===== config.mk =====
export PLATFORM = ihp-sg13g2
export DESIGN_NAME = display_scheduler
export DESIGN_NICKNAME = d
export VERILOG_FILES = /design/src/rtl/display_scheduler.sv
export SDC_FILE = /design/constraint.sdc
export NUM_CORES = 1
export LEC_CHECK = 0
export ABC_CLOCK_PERIOD_IN_PS = 2300
export BUFFER_PORTS_ARGS = -buffer_cell sg13g2_buf_2
export CORE_MARGIN = 18
export CORE_UTILIZATION = 35
export CTS_BUF_LIST = sg13g2_buf_2 sg13g2_buf_4 sg13g2_buf_8
export CTS_CLUSTER_DIAMETER = 80
export DETAILED_ROUTE_END_ITERATION = 10
export GPL_ROUTABILITY_DRIVEN = 0
export GPL_TIMING_DRIVEN = 0
export HOLD_SLACK_MARGIN = 0.06
export PLACE_DENSITY = 0.59
export SYNTH_ARGS = -nofsm -noshare
export SYNTH_HDL_FRONTEND = slang
export SYNTH_SLANG_ARGS = --single-unit

===== constraint.sdc =====
create_clock -name clk -period 2.3 [get_ports clk]
set_clock_uncertainty 0.1 [all_clocks]
set_input_delay 0 -clock clk [delete_from_list [all_inputs] [get_ports clk]]
set_output_delay 0 -clock clk [all_outputs]
set_load 0.05 [all_outputs]

===== src/rtl/display_scheduler.sv =====
// Shares the seven-segment display among four note channels and scans its three digits.
// Optional DISP_SCHED_RR_EN: round-robin HomeScreen grant (default: fixed priority ch0 > ch3).
module display_scheduler #(
  parameter logic [15:0] SCAN_DIV  = 16'd50000,
  parameter logic [7:0]  BLANK_CYC = 8'd4,
  parameter logic [23:0] HOLD_CYC  = 24'd25000000
) (
  input  logic        clk,
  input  logic        rst_n,
  input  logic [2:0]  screen_state,
  input  logic [19:0] note_in,
  input  logic [3:0]  note_vld,
  output logic [4:0]  disp_code,
  output logic [1:0]  owner,
  output logic        busy,
  output logic [3:0]  AN,
  output logic [1:0]  digit_sel
);

  localparam int unsigned NCH = 4;
  localparam int unsigned CW  = 5;
  localparam logic [CW-1:0] BLANK_CODE = 5'd31;

  typedef enum logic {IDLE, SHOW} state_e;

  state_e          state_q, state_d;
  logic [CW-1:0]   code_q [NCH];
  logic [CW-1:0]   code_d [NCH];
  logic [CW-1:0]   slice  [NCH];
  logic [NCH-1:0]  pend_q, pend_d, eff_pend;
  logic [CW-1:0]   disp_q, disp_d;
  logic [1:0]      owner_q, owner_d;
  logic            busy_q;
  logic [23:0]     hold_q, hold_d;
  logic [2:0]      mode_q, mode;
  logic            home, scr_chg, gnt_any;
  logic [1:0]      focus, gnt_idx;

  logic            run_q, blank_q, blank_d;
  logic [1:0]      slot_q, slot_d, next_slot;
  logic [15:0]     cnt_q, cnt_d;
  logic [3:0]      an_q, an_d;
  logic [1:0]      dsel_q, dsel_d;

  // Rest codes (25..31) are all presented as the blank code.
  function automatic logic [CW-1:0] show_code(input logic [CW-1:0] c);
    return (c > 5'd24) ? BLANK_CODE : c;
  endfunction

  always_comb begin
    for (int i = 0; i < NCH; i++) begin
      slice[i]  = note_in[CW*i +: CW];
      code_d[i] = note_vld[i] ? slice[i] : code_q[i];
    end
    mode     = (screen_state >= 3'd1 && screen_state <= 3'd4) ? screen_state : 3'd0;
    home     = (mode == 3'd0);
    focus    = 2'(mode - 3'd1);
    scr_chg  = (mode != mode_q);
    eff_pend = pend_q | note_vld;
  end

`ifdef DISP_SCHED_RR_EN
  logic [1:0] rr_idx;
  // Walk from owner+4 down to owner+1 so the nearest successor wins.
  always_comb begin
    gnt_any = |eff_pend;
    gnt_idx = owner_q;
    rr_idx  = owner_q;
    for (int k = NCH; k >= 1; k--) begin
      rr_idx = 2'(owner_q + 2'(k));
      if (eff_pend[rr_idx]) gnt_idx = rr_idx;
    end
  end
`else
  always_comb begin
    gnt_any = |eff_pend;
    gnt_idx = owner_q;
    for (int k = NCH - 1; k >= 0; k--) begin
      if (eff_pend[k]) gnt_idx = 2'(k);
    end
  end
`endif

  // Ownership / hold FSM next-state.
  always_comb begin
    state_d = state_q;
    owner_d = owner_q;
    disp_d  = disp_q;
    hold_d  = hold_q;
    pend_d  = eff_pend;
    if (scr_chg) begin
      pend_d = '0;
      if (home) begin
        state_d = IDLE;
        disp_d  = BLANK_CODE;
      end else begin
        state_d = SHOW;
        owner_d = focus;
        disp_d  = show_code(code_d[focus]);
      end
    end else if (!home) begin
      state_d       = SHOW;
      owner_d       = focus;
      disp_d        = show_code(code_d[focus]);
      pend_d[focus] = 1'b0;
    end else begin
      unique case (state_q)
        IDLE: begin
          disp_d = BLANK_CODE;
          if (gnt_any) begin
            state_d         = SHOW;
            owner_d         = gnt_idx;
            disp_d          = show_code(code_d[gnt_idx]);
            pend_d[gnt_idx] = 1'b0;
            hold_d          = HOLD_CYC - 24'd1;
          end
        end
        SHOW: begin
          if (note_vld[owner_q]) begin
            disp_d          = show_code(slice[owner_q]);
            pend_d[owner_q] = 1'b0;
            hold_d          = HOLD_CYC - 24'd1;
          end else if (hold_q == 24'd0) begin
            if (gnt_any) begin
              owner_d         = gnt_idx;
              disp_d          = show_code(code_d[gnt_idx]);
              pend_d[gnt_idx] = 1'b0;
              hold_d          = HOLD_CYC - 24'd1;
            end else begin
              state_d = IDLE;
              disp_d  = BLANK_CODE;
            end
          end else begin
            hold_d = hold_q - 24'd1;
          end
        end
        default: state_d = IDLE;
      endcase
    end
  end

  // Free-running digit scan; the first slot starts on the first edge after reset.
  always_comb begin
    next_slot = (slot_q == 2'd2) ? 2'd0 : 2'(slot_q + 2'd1);
    slot_d    = slot_q;
    blank_d   = blank_q;
    cnt_d     = cnt_q + 16'd1;
    if (!run_q) begin
      slot_d  = 2'd0;
      blank_d = 1'b0;
      cnt_d   = 16'd0;
    end else if (!blank_q) begin
      if (cnt_q == SCAN_DIV - 16'd1) begin
        cnt_d = 16'd0;
        if (BLANK_CYC == 8'd0) slot_d = next_slot;
        else                   blank_d = 1'b1;
      end
    end else if (cnt_q == {8'd0, BLANK_CYC} - 16'd1) begin
      cnt_d   = 16'd0;
      blank_d = 1'b0;
      slot_d  = next_slot;
    end
    an_d   = 4'b1111;
    dsel_d = 2'd3;
    if (!blank_d) begin
      an_d   = ~(4'b0001 << slot_d);
      dsel_d = slot_d;
    end
  end

  always_ff @(posedge clk or negedge rst_n) begin
    if (!rst_n) begin
      state_q <= IDLE;
      for (int i = 0; i < NCH; i++) code_q[i] <= BLANK_CODE;
      pend_q  <= '0;
      disp_q  <= BLANK_CODE;
      owner_q <= 2'd0;
      busy_q  <= 1'b0;
      hold_q  <= 24'd0;
      mode_q  <= 3'd0;
      run_q   <= 1'b0;
      blank_q <= 1'b1;
      slot_q  <= 2'd0;
      cnt_q   <= 16'd0;
      an_q    <= 4'b1111;
      dsel_q  <= 2'd3;
    end else begin
      state_q <= state_d;
      for (int i = 0; i < NCH; i++) code_q[i] <= code_d[i];
      pend_q  <= pend_d;
      disp_q  <= disp_d;
      owner_q <= owner_d;
      busy_q  <= (state_d == SHOW);
      hold_q  <= hold_d;
      mode_q  <= mode;
      run_q   <= 1'b1;
      blank_q <= blank_d;
      slot_q  <= slot_d;
      cnt_q   <= cnt_d;
      an_q    <= an_d;
      dsel_q  <= dsel_d;
    end
  end

  assign disp_code = disp_q;
  assign owner     = owner_q;
  assign busy      = busy_q;
  assign AN        = an_q;
  assign digit_sel = dsel_q;

endmodule


Word-level counts from Yosys, hierarchy flattened
Cells that the tools add are included.
Widths: inputs -> output; s select.

operators by class
  reduce and logical (&&, ||, !) cells = 9
  $add $sub $neg = 4
  shift-type cells = 1
  multiplexer cells = 74
  equal/unequal tests = 8
  bitwise logic cells = 13
  magnitude comparators = 14

operator list
  kind                   count
  $mux 5                 19
  $mux 24                3
  $mux 16                4
  $pmux 24 s2            1
  $bmux 5 s2             3
  $mux 2                 15
  $logic_not 24->1       1
  $mux 4                 6
  $sub 24x1->24 const B  1
  $add 16x1->16 const B  1
  $eq 16x16->1 const B   1
  $eq 16x2->1 const B    1
  $not 4->4              4
  $gt 5x5->1 const B     3
  $mux 1                 14
  $and 4x4->4            3
  $pmux 5 s2             1
  $ge 3x3->1 const B     3
  $lt 2x3->1 const B     3
  $not 2->3              3
  $pmux 4 s2             1
  $demux 1 s2            3
  $ge 2x1->1 const B     3
  $ne 5x2->1 const B     1
  21 further kinds       25

storage, ports and cells
  register bits after elaboration = 85
  input bits = 29
  word-level logic and storage cells = 139

Logic depth before layout (Yosys ltp)
Gate-level depths: netlist of run 1.

  depth in word-level cells = 17
  depth in mapped cells = 11

Worst setup path after synthesis of run 1
No wires, ideal clock.

  path type = register to register
  from = register owner_q[0], in the netlist owner[0]
  to = register disp_q[0], in the netlist disp_code[0]
  arrival = 1,458 ps
  path slack = 619 ps
  stages on the path, launching flop included = 10
  path buffers = 2
  clock period less this slack = 1,681 ps
  data required time = 2,077 ps
  cells stage by stage = dfrbpq_1 > buf_2 > mux4_1 > nand2_1 > and2_1 > buf_1 > nand2_1 > o21ai_1 > o21ai_1 > a21oi_1

on the way
  longest elaborated chain between the ends = 16

RTL lines
  what                                       line      source
  start: declaration                         32        logic [1:0] owner_q, owner_d;
  start signal: assignment                   192       owner_q <= owner_d;
  $mux 2 (4 in a row)                        79        if (eff_pend[k]) gnt_idx = 2'(k);
  $not 2->3 (implied by the code)            113, 126
  $bmux 5 s2                                 113, 126
  $mux 5 (implied by the code) (2 in a row)  113, 126
  $gt 5x5->1                                 47        return (c > 5'd24) ? BLANK_CODE : c;
  $mux 5                                     47
  $mux 5                                     110, 124
  $mux 5                                     123       end else if (hold_q == 24'd0) begin
  $mux 5                                     119       if (note_vld[owner_q]) begin
  $pmux 5 s2                                 107       unique case (state_q)
  $mux 5                                     101       end else if (!home) begin
  $mux 5                                     91        if (scr_chg) begin
  end signal: assignment                     191       disp_q <= disp_d;
  end: declaration                           31        logic [CW-1:0] disp_q, disp_d;

Several ways; a longest one is shown, not always the timed one. The select of a mux whose other input is x is not followed.
A chain may end at the register's enable or synchronous reset.

Worst setup path after layout of run 1
  from = input port note_vld[2]
  to = register disp_q[1], in the netlist disp_code[1]

on the way
  longest elaborated chain between the ends = 16

RTL lines
  what                                       line      source
  start: declaration                         12        input logic [3:0] note_vld,
  $or 4x4->4                                 59        eff_pend = pend_q | note_vld;
  $mux 2 (3 in a row)                        79
  $not 2->3 (implied by the code)            113, 126
  $bmux 5 s2                                 113, 126
  $mux 5 (implied by the code) (2 in a row)  113, 126
  $gt 5x5->1                                 47
  $mux 5                                     47
  $mux 5                                     110, 124
  $mux 5                                     123
  $mux 5                                     119
  $pmux 5 s2                                 107
  $mux 5                                     101
  $mux 5                                     91

Several ways; a longest one is shown, not always the timed one. The select of a mux whose other input is x is not followed.

==> results.json, run 1 <==
{
  "gr-total-overflow": 0,
  "drv_fanout": 1,
  "crit_buf_inv": 5,
  "numCtsBuffers": 17,
  "setup_violations": 0,
  "timing.rr.end": "hold_q[15]",
  "rr_startpoint": "hold_q[12]",
  "cts.clk_slew.worst_paths_ns": 0.03,
  "numClockSinks": 85,
  "cp_cell_sequence": "dlygate4sd3_1, buf_4, buf_1, or4_1, o21ai_1, buf_4, buf_1, mux4_1, nor2_1, o21ai_1, o21ai_1, a21oi_1",
  "track_usage_pct": 6.42,
  "setup_total_negative_slack_ns": 0,
  "synthCells": 544,
  "port-buffer-count": 38,
  "htree_levels": 4,
  "synth_cell_types": 35,
  "grt_metal4_use_pct": 0.185,
  "grt.metal3_usage_pct": 9.45,
  "hold_path_class": "input port to register",
  "num_antenna_cells": 0,
  "startpoint_type": "input port",
  "drt.antenna.violating_nets": 0,
  "slew_viols_final": 0,
  "slew-limit-headroom_pct": 86.5,
  "post_route_cells_drive_above_1_share_pct": 12.1,
  "dieHeight_um": 195,
  "violated_checks": "max-fanout violations",
  "wl_metal4_um": 649,
  "final_cell_count_no_fill": 671,
  "r2r.worst_path.cells": 13,
  "layout_min_cycle_time_ns": 2.16,
  "crit_fanout": 8,
  "detail_route.wl_per_cell_um": 27.3,
  "timing_hold_violations_final": 0,
  "synth_sequential_area_ratio_pct": 47.0,
  "detail_route.drc_violations": 0,
  "cts_tree": "done",
  "worstSetupEndpointType": "register",
  "run_status": "complete, but fails checks",
  "layout.cells.most_common_list": "dfrbpq_1 (85), inv_1 (68), nor2_1 (57), o21ai_1 (49), buf_2 (46)",
  "dieWidth_um": 195,
  "hpwl_mm": 14.1,
  "die_area_mm2": 0.0381,
  "rsz0062_at_grt": "no",
  "antenna_found_initial": 0,
  "final_critical_path_setup_slack_ns": 0.140,
  "postCtsSetupRepairBufs": 0,
  "grt_util_metal2_pct": 16.9,
  "grt_pass1_vias": 4390,
  "vias_after_detailed_routing": 4268,
  "syn_area_per_cell_um2": 16.3,
  "setup.worst_path.end": "disp_code[1]",
  "crit_path_max_incr_delay_ns": 0.37,
  "routed-wl-metal3_mm": 7.55,
  "floorplan.initialDensity_pct": 36.0,
  "setup.reg_to_reg.worst_slack_ns": 0.17,
  "num-nets-final": 691,
  "drt_pass1_iterations": 4,
  "rows": 41,
  "cellLeakagePower_nw": 942,
  "grt_start_max_net_pins": 17,
  "dpl-instance-area_mm2": 0.00944,
  "dp_slack_ns": 0.186,
  "source_to_sink_clock_delay_at_the_later_pin_of_the_worst_skew_pair_ns": 0.23,
  "layout_commonest_cell": "dfrbpq_1",
  "net_count_after_synthesis": 573,
  "route.layer.metal2.wl_mm": 10.1,
  "syn-cell-area_mm2": 0.00887,
  "ys_ff_latch": 85,
  "critical_path_class": "input port to register",
  "clock.fmax_ghz": 0.463,
  "cp_top_family": "buffers and inverters",
  "finalWirelength_mm": 18.3,
  "design_power_total_w": 0.00367,
  "areaGrowthSynthToFinish_pct": 17.0,
  "crit_slowest_cell": "dlygate4sd3_1",
  "floorplan.tapcells": 0,
  "critPathRequiredTime_ns": 2.31,
  "clock_tree.buffer_depth": 2,
  "timing.critical_path.arrival_ns": 2.17,
  "ys_warn_count": 1,
  "top_usage_layer": "Metal2",
  "worstMarginPinSlew_ns": 0.339,
  "number_of_placed_i_o_pins": 43,
  "final_min_period_over_clock_period_pct": 93.9,
  "routed_via_density": 6.36,
  "crit_path_frequent_cell": "o21ai_1",
  "placed_cells": 614,
  "design_area_mm2": 0.0104,
  "first_iter_violations": 196,
  "first_pass_grt_wire_length_mm": 28.6,
  "critical_path_depth": 12,
  "vdd_ir_drop_max_uv": 6310,
  "clk_root_buffer_cell": "buf_8",
  "core_area_mm2": 0.0246,
  "timing.critical_path.from": "note_vld[2]",
  "power.density_cell_area_mw_per_mm2": 353,
  "cap_violations": 0
}
[layer usage]
metal,vias to the layer above,share of wire (%)
Metal5,-,0
Metal4,0,3.5
Metal3,96,41
Metal2,2001,55
Metal1,2171,-
[Yosys cell counts]
cell type / n / area share [%]
xnor2_1: 10 / 1.6
buf_4: 5 / 0.82
nand2_1: 27 / 2.2
inv_1: 57 / 3.5
a22oi_1: 20 / 2.4
nand3_1: 13 / 1.3
nor3_2: 1 / 0.18
and4_1: 1 / 0.16
a221oi_1: 1 / 0.16
or3_1: 1 / 0.14
mux4_1: 11 / 4.7
a21o_1: 19 / 2.7
nor2_2: 1 / 0.12
mux2_1: 16 / 3.3
or4_1: 3 / 0.49
nor4_1: 8 / 0.98
nand3b_1: 1 / 0.14
or2_1: 10 / 1.0
buf_2: 8 / 0.82
nor2_1: 57 / 4.7
nor4_2: 3 / 0.74
nand4_1: 7 / 0.86
and3_1: 1 / 0.14
nand2b_1: 16 / 1.6
nor3_1: 17 / 1.7
nor2b_1: 19 / 1.9
dfrbpq_1: 85 / 47
o21ai_1: 49 / 5.0
tiehi: 1 / 0.082
buf_1: 9 / 0.74
buf_8: 6 / 1.6
nand2_2: 2 / 0.25
and2_1: 18 / 1.8
xor2_1: 11 / 1.8
a21oi_1: 30 / 3.1
[worst min-delay path: cells and delay by family]
kind            cells  cell delay (ns)
xor+xnor            1             0.18
compound gates      1             0.10
buf+inv             1             0.06
[metrics by stage]
stage	util (%)	hold slack, ns
after floorplan	-	-0.00299
final	42.1	0.0746
after CTS	42.1	0.0717
after detailed placement	38.3	0.0964
after global routing	42.1	0.0727
after global placement	37.4	0.0996
[final cells by class]
cell class,instances,area [um^2]
inverter,57,310
buffer,28,352
sequential,85,4160
timing repair buffer,99,1050
clock inverter,11,59.9
clock buffer,17,401
multi-input combinational,373,4030
tie,1,7.26
fill,1541,14200
[flip-flops by register name, summed over array words and instances, names as in the netlist]
| signal | cells |
|---|---|
| hold_q | 24 |
| code_q | 20 |
| cnt_q | 16 |
| disp_code | 5 |
| AN | 4 |
| pend_q | 4 |
| mode_q | 3 |
| digit_sel | 2 |
| owner | 2 |
| slot_q | 2 |
| blank_q | 1 |
| busy | 1 |
| run_q | 1 |
[report_power, final]
| part | switching [W] | internal (W) | total (W) |
|---|---|---|---|
| sequential | 0.0000368 | 0.00205 | 0.00209 |
| clock | 0.000410 | 0.000553 | 0.000963 |
| combinational | 0.000348 | 0.000268 | 0.000616 |
| total | 0.000795 | 0.00287 | 0.00367 |
[what timing repair did]
| action | in CTS | in global routing |
|---|---|---|
| resized for setup | 0 | 0 |
| hold buffers | 29 | 0 |
| hold endpoints to repair | 29 | 0 |
[worst min-delay path by stage]
stage,startpoint,end,slack (ns),depth (start not counted)
floorplan,rst_n,AN[0],-0.003,0
global placement,note_in[2],code_q[17],0.1,2
detailed placement,note_in[3],code_q[18],0.1,2
CTS,screen_state[2],busy,0.07,3
global route,screen_state[2],busy,0.07,3
finish,screen_state[2],busy,0.07,3
[kinds of logic after synthesis]
family	share of synthesized area (%)
xor+xnor	3.44
flops	47.0
mux	8.00
compound gates	13.4
other cells	0.0819
simple gates	20.6
buf+inv	7.47
(Power assumes the default switching activity.)
==> run 2, diff against run 1 <==
--- a/config.mk
+++ b/config.mk
@@ -8,14 +8,14 @@
 export ABC_CLOCK_PERIOD_IN_PS = 2300
 export BUFFER_PORTS_ARGS = -buffer_cell sg13g2_buf_2
 export CORE_MARGIN = 18
-export CORE_UTILIZATION = 35
+export CORE_UTILIZATION = 33
 export CTS_BUF_LIST = sg13g2_buf_2 sg13g2_buf_4 sg13g2_buf_8
 export CTS_CLUSTER_DIAMETER = 80
 export DETAILED_ROUTE_END_ITERATION = 10
 export GPL_ROUTABILITY_DRIVEN = 0
 export GPL_TIMING_DRIVEN = 0
 export HOLD_SLACK_MARGIN = 0.06
-export PLACE_DENSITY = 0.59
+export PLACE_DENSITY = 0.57
 export SYNTH_ARGS = -nofsm -noshare
 export SYNTH_HDL_FRONTEND = slang
 export SYNTH_SLANG_ARGS = --single-unit
==> run 2 against run 1 <==
The run still ends with max-fanout violations unresolved; global-route usage is 0.16 points lower; sequential share of layout area is essentially flat; power shrank 0.20%; largest cell class unchanged; highest routed layer is now Metal5.
==> results.json, run 2 (synthesis gave the netlist of run 1 again) <==
{
  "detail_route.wl_per_cell_um": 27.3,
  "dieHeight_um": 200,
  "switching_share_pct": 21.5,
  "source_to_sink_clock_delay_at_the_later_pin_of_the_worst_skew_pair_ns": 0.23,
  "setup_total_negative_slack_ns": 0,
  "drt.antenna.violating_nets": 0,
  "timing.critical_path.arrival_ns": 2.15,
  "first_iter_violations": 229,
  "vias_after_detailed_routing": 4315,
  "port-buffer-count": 38,
  "number_of_placed_i_o_pins": 43,
  "clock_tree.buffer_depth": 2,
  "floorplan.tapcells": 0,
  "largest-register": "hold_q",
  "grt_start_max_net_pins": 17,
  "rows": 43,
  "finalWirelength_mm": 18.3,
  "track_usage_pct": 6.26,
  "crit_buf_inv": 9,
  "startpoint_type": "input port",
  "power.share.combinational_pct": 16.9,
  "post_route_cells_drive_above_1_share_pct": 12.1,
  "rr_startpoint": "hold_q[0]",
  "crit_path_frequent_cell": "buf_2",
  "r2r.worst_path.cells": 13,
  "filler_cell_count": 1660,
  "layout_commonest_cell": "dfrbpq_1",
  "num_antenna_cells": 0,
  "intPower_w": 0.00287,
  "numCtsBuffers": 17,
  "areaGrowthSynthToFinish_pct": 17.1,
  "worstSetupEndpointType": "register",
  "crit_path_max_incr_delay_ns": 0.35,
  "cellLeakagePower_nw": 1070,
  "grt_pass1_vias": 4335,
  "timing.rr.end": "hold_q[15]",
  "final_min_period_over_clock_period_pct": 93.6,
  "gr-total-overflow": 0,
  "route.layer.metal2.wl_mm": 9.93,
  "core_area_mm2": 0.0265,
  "slew-limit-headroom_pct": 86.0,
  "largest_register_ff_count": 24,
  "power.density_cell_area_mw_per_mm2": 352,
  "drv_fanout": 1,
  "vdd_ir_drop_max_uv": 5180,
  "drt_pass1_iterations": 5,
  "rsz0062_at_grt": "no",
  "hpwl_mm": 14.2,
  "clk_root_buffer_cell": "buf_8",
  "dp_slack_ns": 0.221,
  "power.switching_w": 0.000787,
  "dieWidth_um": 200,
  "num-nets-final": 692,
  "layout.cells.most_common_list": "dfrbpq_1 (85), inv_1 (68), nor2_1 (57), o21ai_1 (49), buf_2 (46)",
  "run_status": "complete, but fails checks",
  "worstMarginPinSlew_ns": 0.351,
  "cap_violations": 0,
  "setup_violations": 0,
  "slew_viols_final": 0,
  "die_area_mm2": 0.0400,
  "timing_hold_violations_final": 0,
  "seqPwrFrac_pct": 57.0,
  "floorplan.initialDensity_pct": 33.4,
  "critPathRequiredTime_ns": 2.30,
  "detail_route.drc_violations": 0,
  "cp_top_family": "buffers and inverters",
  "cp_cell_sequence": "dlygate4sd3_1, buf_2, buf_2, buf_1, inv_1, xnor2_1, nand3b_1, nor2_1, buf_2, buf_1, buf_2, buf_1, o21ai_1, a22oi_1",
  "antenna_found_initial": 0,
  "htree_levels": 4,
  "setup.reg_to_reg.worst_slack_ns": 0.20,
  "cts.clk_slew.worst_paths_ns": 0.03,
  "power_frac_clock_pct": 26.1,
  "violated_checks": "max-fanout violations",
  "wl_metal4_um": 796,
  "clock.fmax_ghz": 0.465,
  "post_cts_resized": 0,
  "regs_by_ff_count": "hold_q x24, code_q x20, cnt_q x16",
  "final_critical_path_setup_slack_ns": 0.147,
  "cts_tree": "done",
  "crit_fanout": 8,
  "first_pass_grt_wire_length_mm": 28.5,
  "routed_via_density": 6.42,
  "crit_slowest_cell": "dlygate4sd3_1",
  "routed-wl-metal3_mm": 7.52,
  "layout_min_cycle_time_ns": 2.15,
  "numClockSinks": 85,
  "hold_path_class": "input port to async pin",
  "critical_path_class": "input port to register"
}
-- run 2: cell types whose count changed in the layout (fill, tap and decap cells not counted), sizes merged --
| cell | before | now |
|---|---|---|
| buf | 115 | 116 |
-- run 2: tightest hold or removal path, cell delays in order --
cell and delay, ns:
buf_2 0.05, buf_1 0.15, buf_1 0.16
-- run 2: metal layers --
metal	track usage [%]	part of all wire [%]	up-vias
Metal1	-	-	2187
Metal2	15.8	54	2004
Metal3	9.52	41	116
Metal4	0.490	4.3	8
Metal5	0	0.41	-
-- run 2: worst max path at each step --
stage                     cells after the start             from           end  slack, ns
final                                        14  screen_state[2]    hold_q[13]       0.15
after global routing                         14  screen_state[2]    hold_q[13]      0.007
after CTS                                    12  screen_state[0]    hold_q[19]       0.17
after detailed placement                     13       hold_q[12]    hold_q[15]       0.22
after global placement                        9  screen_state[0]    hold_q[22]       0.53
after floorplan                               9         owner[0]  disp_code[0]       0.62
-- run 2: per-stage QoR --
step	total power (W)	util, %	instances	instance area (um^2)	hold slack [ns]
after global placement	0.00266	34.7	582	9210	0.0912
after global routing	0.00379	39.1	672	10400	0.161
after floorplan	0.00249	-	544	8870	-0.00299
after CTS	0.00368	39.1	670	10400	0.0768
after detailed placement	0.00268	35.6	614	9440	0.0999
final	0.00366	39.1	672	10400	0.156
-- run 2: what timing repair did --
action                                 4_1_cts  5_1_grt
hold buffers                                28        1
endpoints found under the hold margin       28        1
setup endpoints to repair                    0        1
setup buffers                                0        1
-- run 2: power by group through the flow --
stage / clock [W] / sequential [W] / combinational [W]
2_1_floorplan: 0 / 0.00211 / 0.000383
3_3_place_gp: 0 / 0.00210 / 0.000552
3_5_place_dp: 0 / 0.00210 / 0.000579
4_1_cts: 0.000981 / 0.00208 / 0.000617
5_1_grt: 0.00103 / 0.00209 / 0.000671
6_report: 0.000955 / 0.00208 / 0.000618
-- run 2: layout make-up --
type	count	area (um^2)	area share, %
Buffer	28	352	3.39
Clock buffer	17	401	3.86
Clock inverter	11	59.9	0.577
Inverter	57	310	2.99
Multi-Input combinational cell	373	4030	38.8
Sequential cell	85	4160	40.1
Tie cell	1	7.26	0.0699
Timing Repair Buffer	100	1060	10.2
==> run 3, diff against run 2 <==
--- a/config.mk
+++ b/config.mk
@@ -15,7 +15,7 @@
 export GPL_ROUTABILITY_DRIVEN = 0
 export GPL_TIMING_DRIVEN = 0
 export HOLD_SLACK_MARGIN = 0.06
-export PLACE_DENSITY = 0.57
+export PLACE_DENSITY_LB_ADDON = 0.1
 export SYNTH_ARGS = -nofsm -noshare
 export SYNTH_HDL_FRONTEND = slang
 export SYNTH_SLANG_ARGS = --single-unit
==> run 3 against run 2 <==
The flow still finishes with violations (max-fanout violations); final area is essentially flat; die area is the same; hold slack lost 0.066 ns; combinational power is essentially flat; routed wire length grew 4.6%; power grew 0.41%; sequential share of layout area is essentially flat; via count shrank 1.8%; core utilization is essentially flat; critical path type unchanged.
==> results.json, run 3 (synthesis gave the netlist of run 1 again) <==
{
  "gr-total-overflow": 0,
  "dieWidth_um": 200,
  "antenna_found_initial": 0,
  "vias_after_detailed_routing": 4238,
  "htree_levels": 4,
  "timing.critical_path.from": "note_vld[2]",
  "routed_via_density": 6.30,
  "cts_tree": "done",
  "vdd_ir_drop_max_uv": 4240,
  "clock_tree.buffer_depth": 2,
  "timing_hold_violations_final": 0,
  "critPathRequiredTime_ns": 2.31,
  "first_pass_grt_wire_length_mm": 30.0,
  "detail_route.drc_violations": 0,
  "violated_checks": "max-fanout violations",
  "timing.rr.end": "hold_q[15]",
  "num_antenna_cells": 0,
  "floorplan.tapcells": 0,
  "die_area_mm2": 0.0400,
  "layout_min_cycle_time_ns": 2.17,
  "critical_path_class": "input port to register",
  "setup_total_negative_slack_ns": 0,
  "grt_pass1_vias": 4400,
  "hpwl_mm": 14.7,
  "startpoint_type": "input port",
  "final_min_period_over_clock_period_pct": 94.3,
  "drt.antenna.violating_nets": 0,
  "hold_path_class": "input port to register",
  "largest-register": "hold_q",
  "power.density_cell_area_mw_per_mm2": 354,
  "timing.critical_path.arrival_ns": 2.18,
  "post_route_cells_drive_above_1_share_pct": 12.2,
  "cts.clk_slew.worst_paths_ns": 0.03,
  "source_to_sink_clock_delay_at_the_later_pin_of_the_worst_skew_pair_ns": 0.24,
  "floorplan.initialDensity_pct": 33.4,
  "worstMarginPinSlew_ns": 0.356,
  "cap_violations": 0,
  "r2r.worst_path.cells": 12,
  "slew-limit-headroom_pct": 85.8,
  "first_iter_violations": 177,
  "run_status": "complete, but fails checks",
  "number_of_placed_i_o_pins": 43,
  "filler_cell_count": 1699,
  "cellLeakagePower_nw": 1060,
  "finalWirelength_mm": 19.2,
  "track_usage_pct": 6.72,
  "largest_register_ff_count": 24,
  "setup.reg_to_reg.worst_slack_ns": 0.22,
  "num-nets-final": 693,
  "final_critical_path_setup_slack_ns": 0.130,
  "core_area_mm2": 0.0265,
  "layout_commonest_cell": "dfrbpq_1",
  "numCtsBuffers": 17,
  "detail_route.wl_per_cell_um": 28.5,
  "crit_fanout": 8,
  "clk_root_buffer_cell": "buf_8",
  "dp_slack_ns": 0.131,
  "grt_start_max_net_pins": 17,
  "drt_pass1_iterations": 4,
  "drv_fanout": 1,
  "setup_violations": 0,
  "regs_by_ff_count": "hold_q x24, code_q x20, cnt_q x16",
  "setup.worst_path.end": "disp_code[1]",
  "rows": 43,
  "port-buffer-count": 38,
  "areaGrowthSynthToFinish_pct": 17.2,
  "rr_startpoint": "owner[0]",
  "rsz0062_at_grt": "no",
  "clock.fmax_ghz": 0.461,
  "dieHeight_um": 200,
  "slew_viols_final": 0,
  "numClockSinks": 85,
  "layout.cells.most_common_list": "dfrbpq_1 (85), inv_1 (68), nor2_1 (57), o21ai_1 (49), buf_2 (46)",
  "worstSetupEndpointType": "register"
}
## run 3: worst min-delay path by stage
stage                            end             from  cells past startpoint
after global placement    code_q[17]       note_in[2]                      2
final                           busy  screen_state[2]                      3
after global routing            busy  screen_state[2]                      3
after CTS                       busy  screen_state[2]                      3
after detailed placement  code_q[19]       note_in[4]                      2
after floorplan                AN[0]            rst_n                      0
## run 3: final cells by class
cell class | count | area (um^2) | area share (%)
buffer | 28 | 352 | 3.39
clock buffer | 17 | 401 | 3.86
clock inverter | 11 | 59.9 | 0.576
inverter | 57 | 310 | 2.99
multi-input combinational | 373 | 4040 | 38.9
sequential | 85 | 4160 | 40.1
tie | 1 | 7.26 | 0.0699
timing repair buffer | 101 | 1060 | 10.2
## run 3: where the power goes
group	internal, W	total (W)	switching (W)
Combinational	0.000267	0.000620	0.000353
Clock	0.000553	0.000969	0.000416
Sequential	0.00205	0.00208	0.0000351
## run 3: critical path, stage by stage
cell           delay [ns]
dlygate4sd3_1        0.36
buf_4                0.08
buf_1                0.19
or4_1                0.27
o21ai_1              0.10
buf_4                0.13
buf_1                0.29
mux4_1               0.34
nor2_1               0.14
o21ai_1              0.10
o21ai_1              0.10
a21oi_1              0.07
## run 3: stage by stage
step / area (um^2) / hold slack [ns] / cells / util [%] / power (W)
6_report: 10400 / 0.0897 / 673 / 39.2 / 0.00367
5_1_grt: 10400 / 0.0876 / 673 / 39.2 / 0.00382
4_1_cts: 10400 / 0.0716 / 670 / 39.1 / 0.00371
3_5_place_dp: 9440 / 0.106 / 614 / 35.6 / 0.00269
3_3_place_gp: 9210 / 0.104 / 582 / 34.7 / 0.00267
2_1_floorplan: 8870 / -0.00299 / 544 / - / 0.00249
## run 3: repair_timing
action,CTS,global route
resized for setup,0,1
setup buffers,0,3
endpoints found under the hold margin,27,0
hold buffers,28,0
setup endpoints to repair,0,4
## run 3: layer usage
metal,vias to the layer above,routed length [um],global-route usage (%)
Metal5,-,17,0
Metal2,1979,10500,17.1
Metal4,2,346,0
Metal1,2185,-,-
Metal3,72,8260,10.5
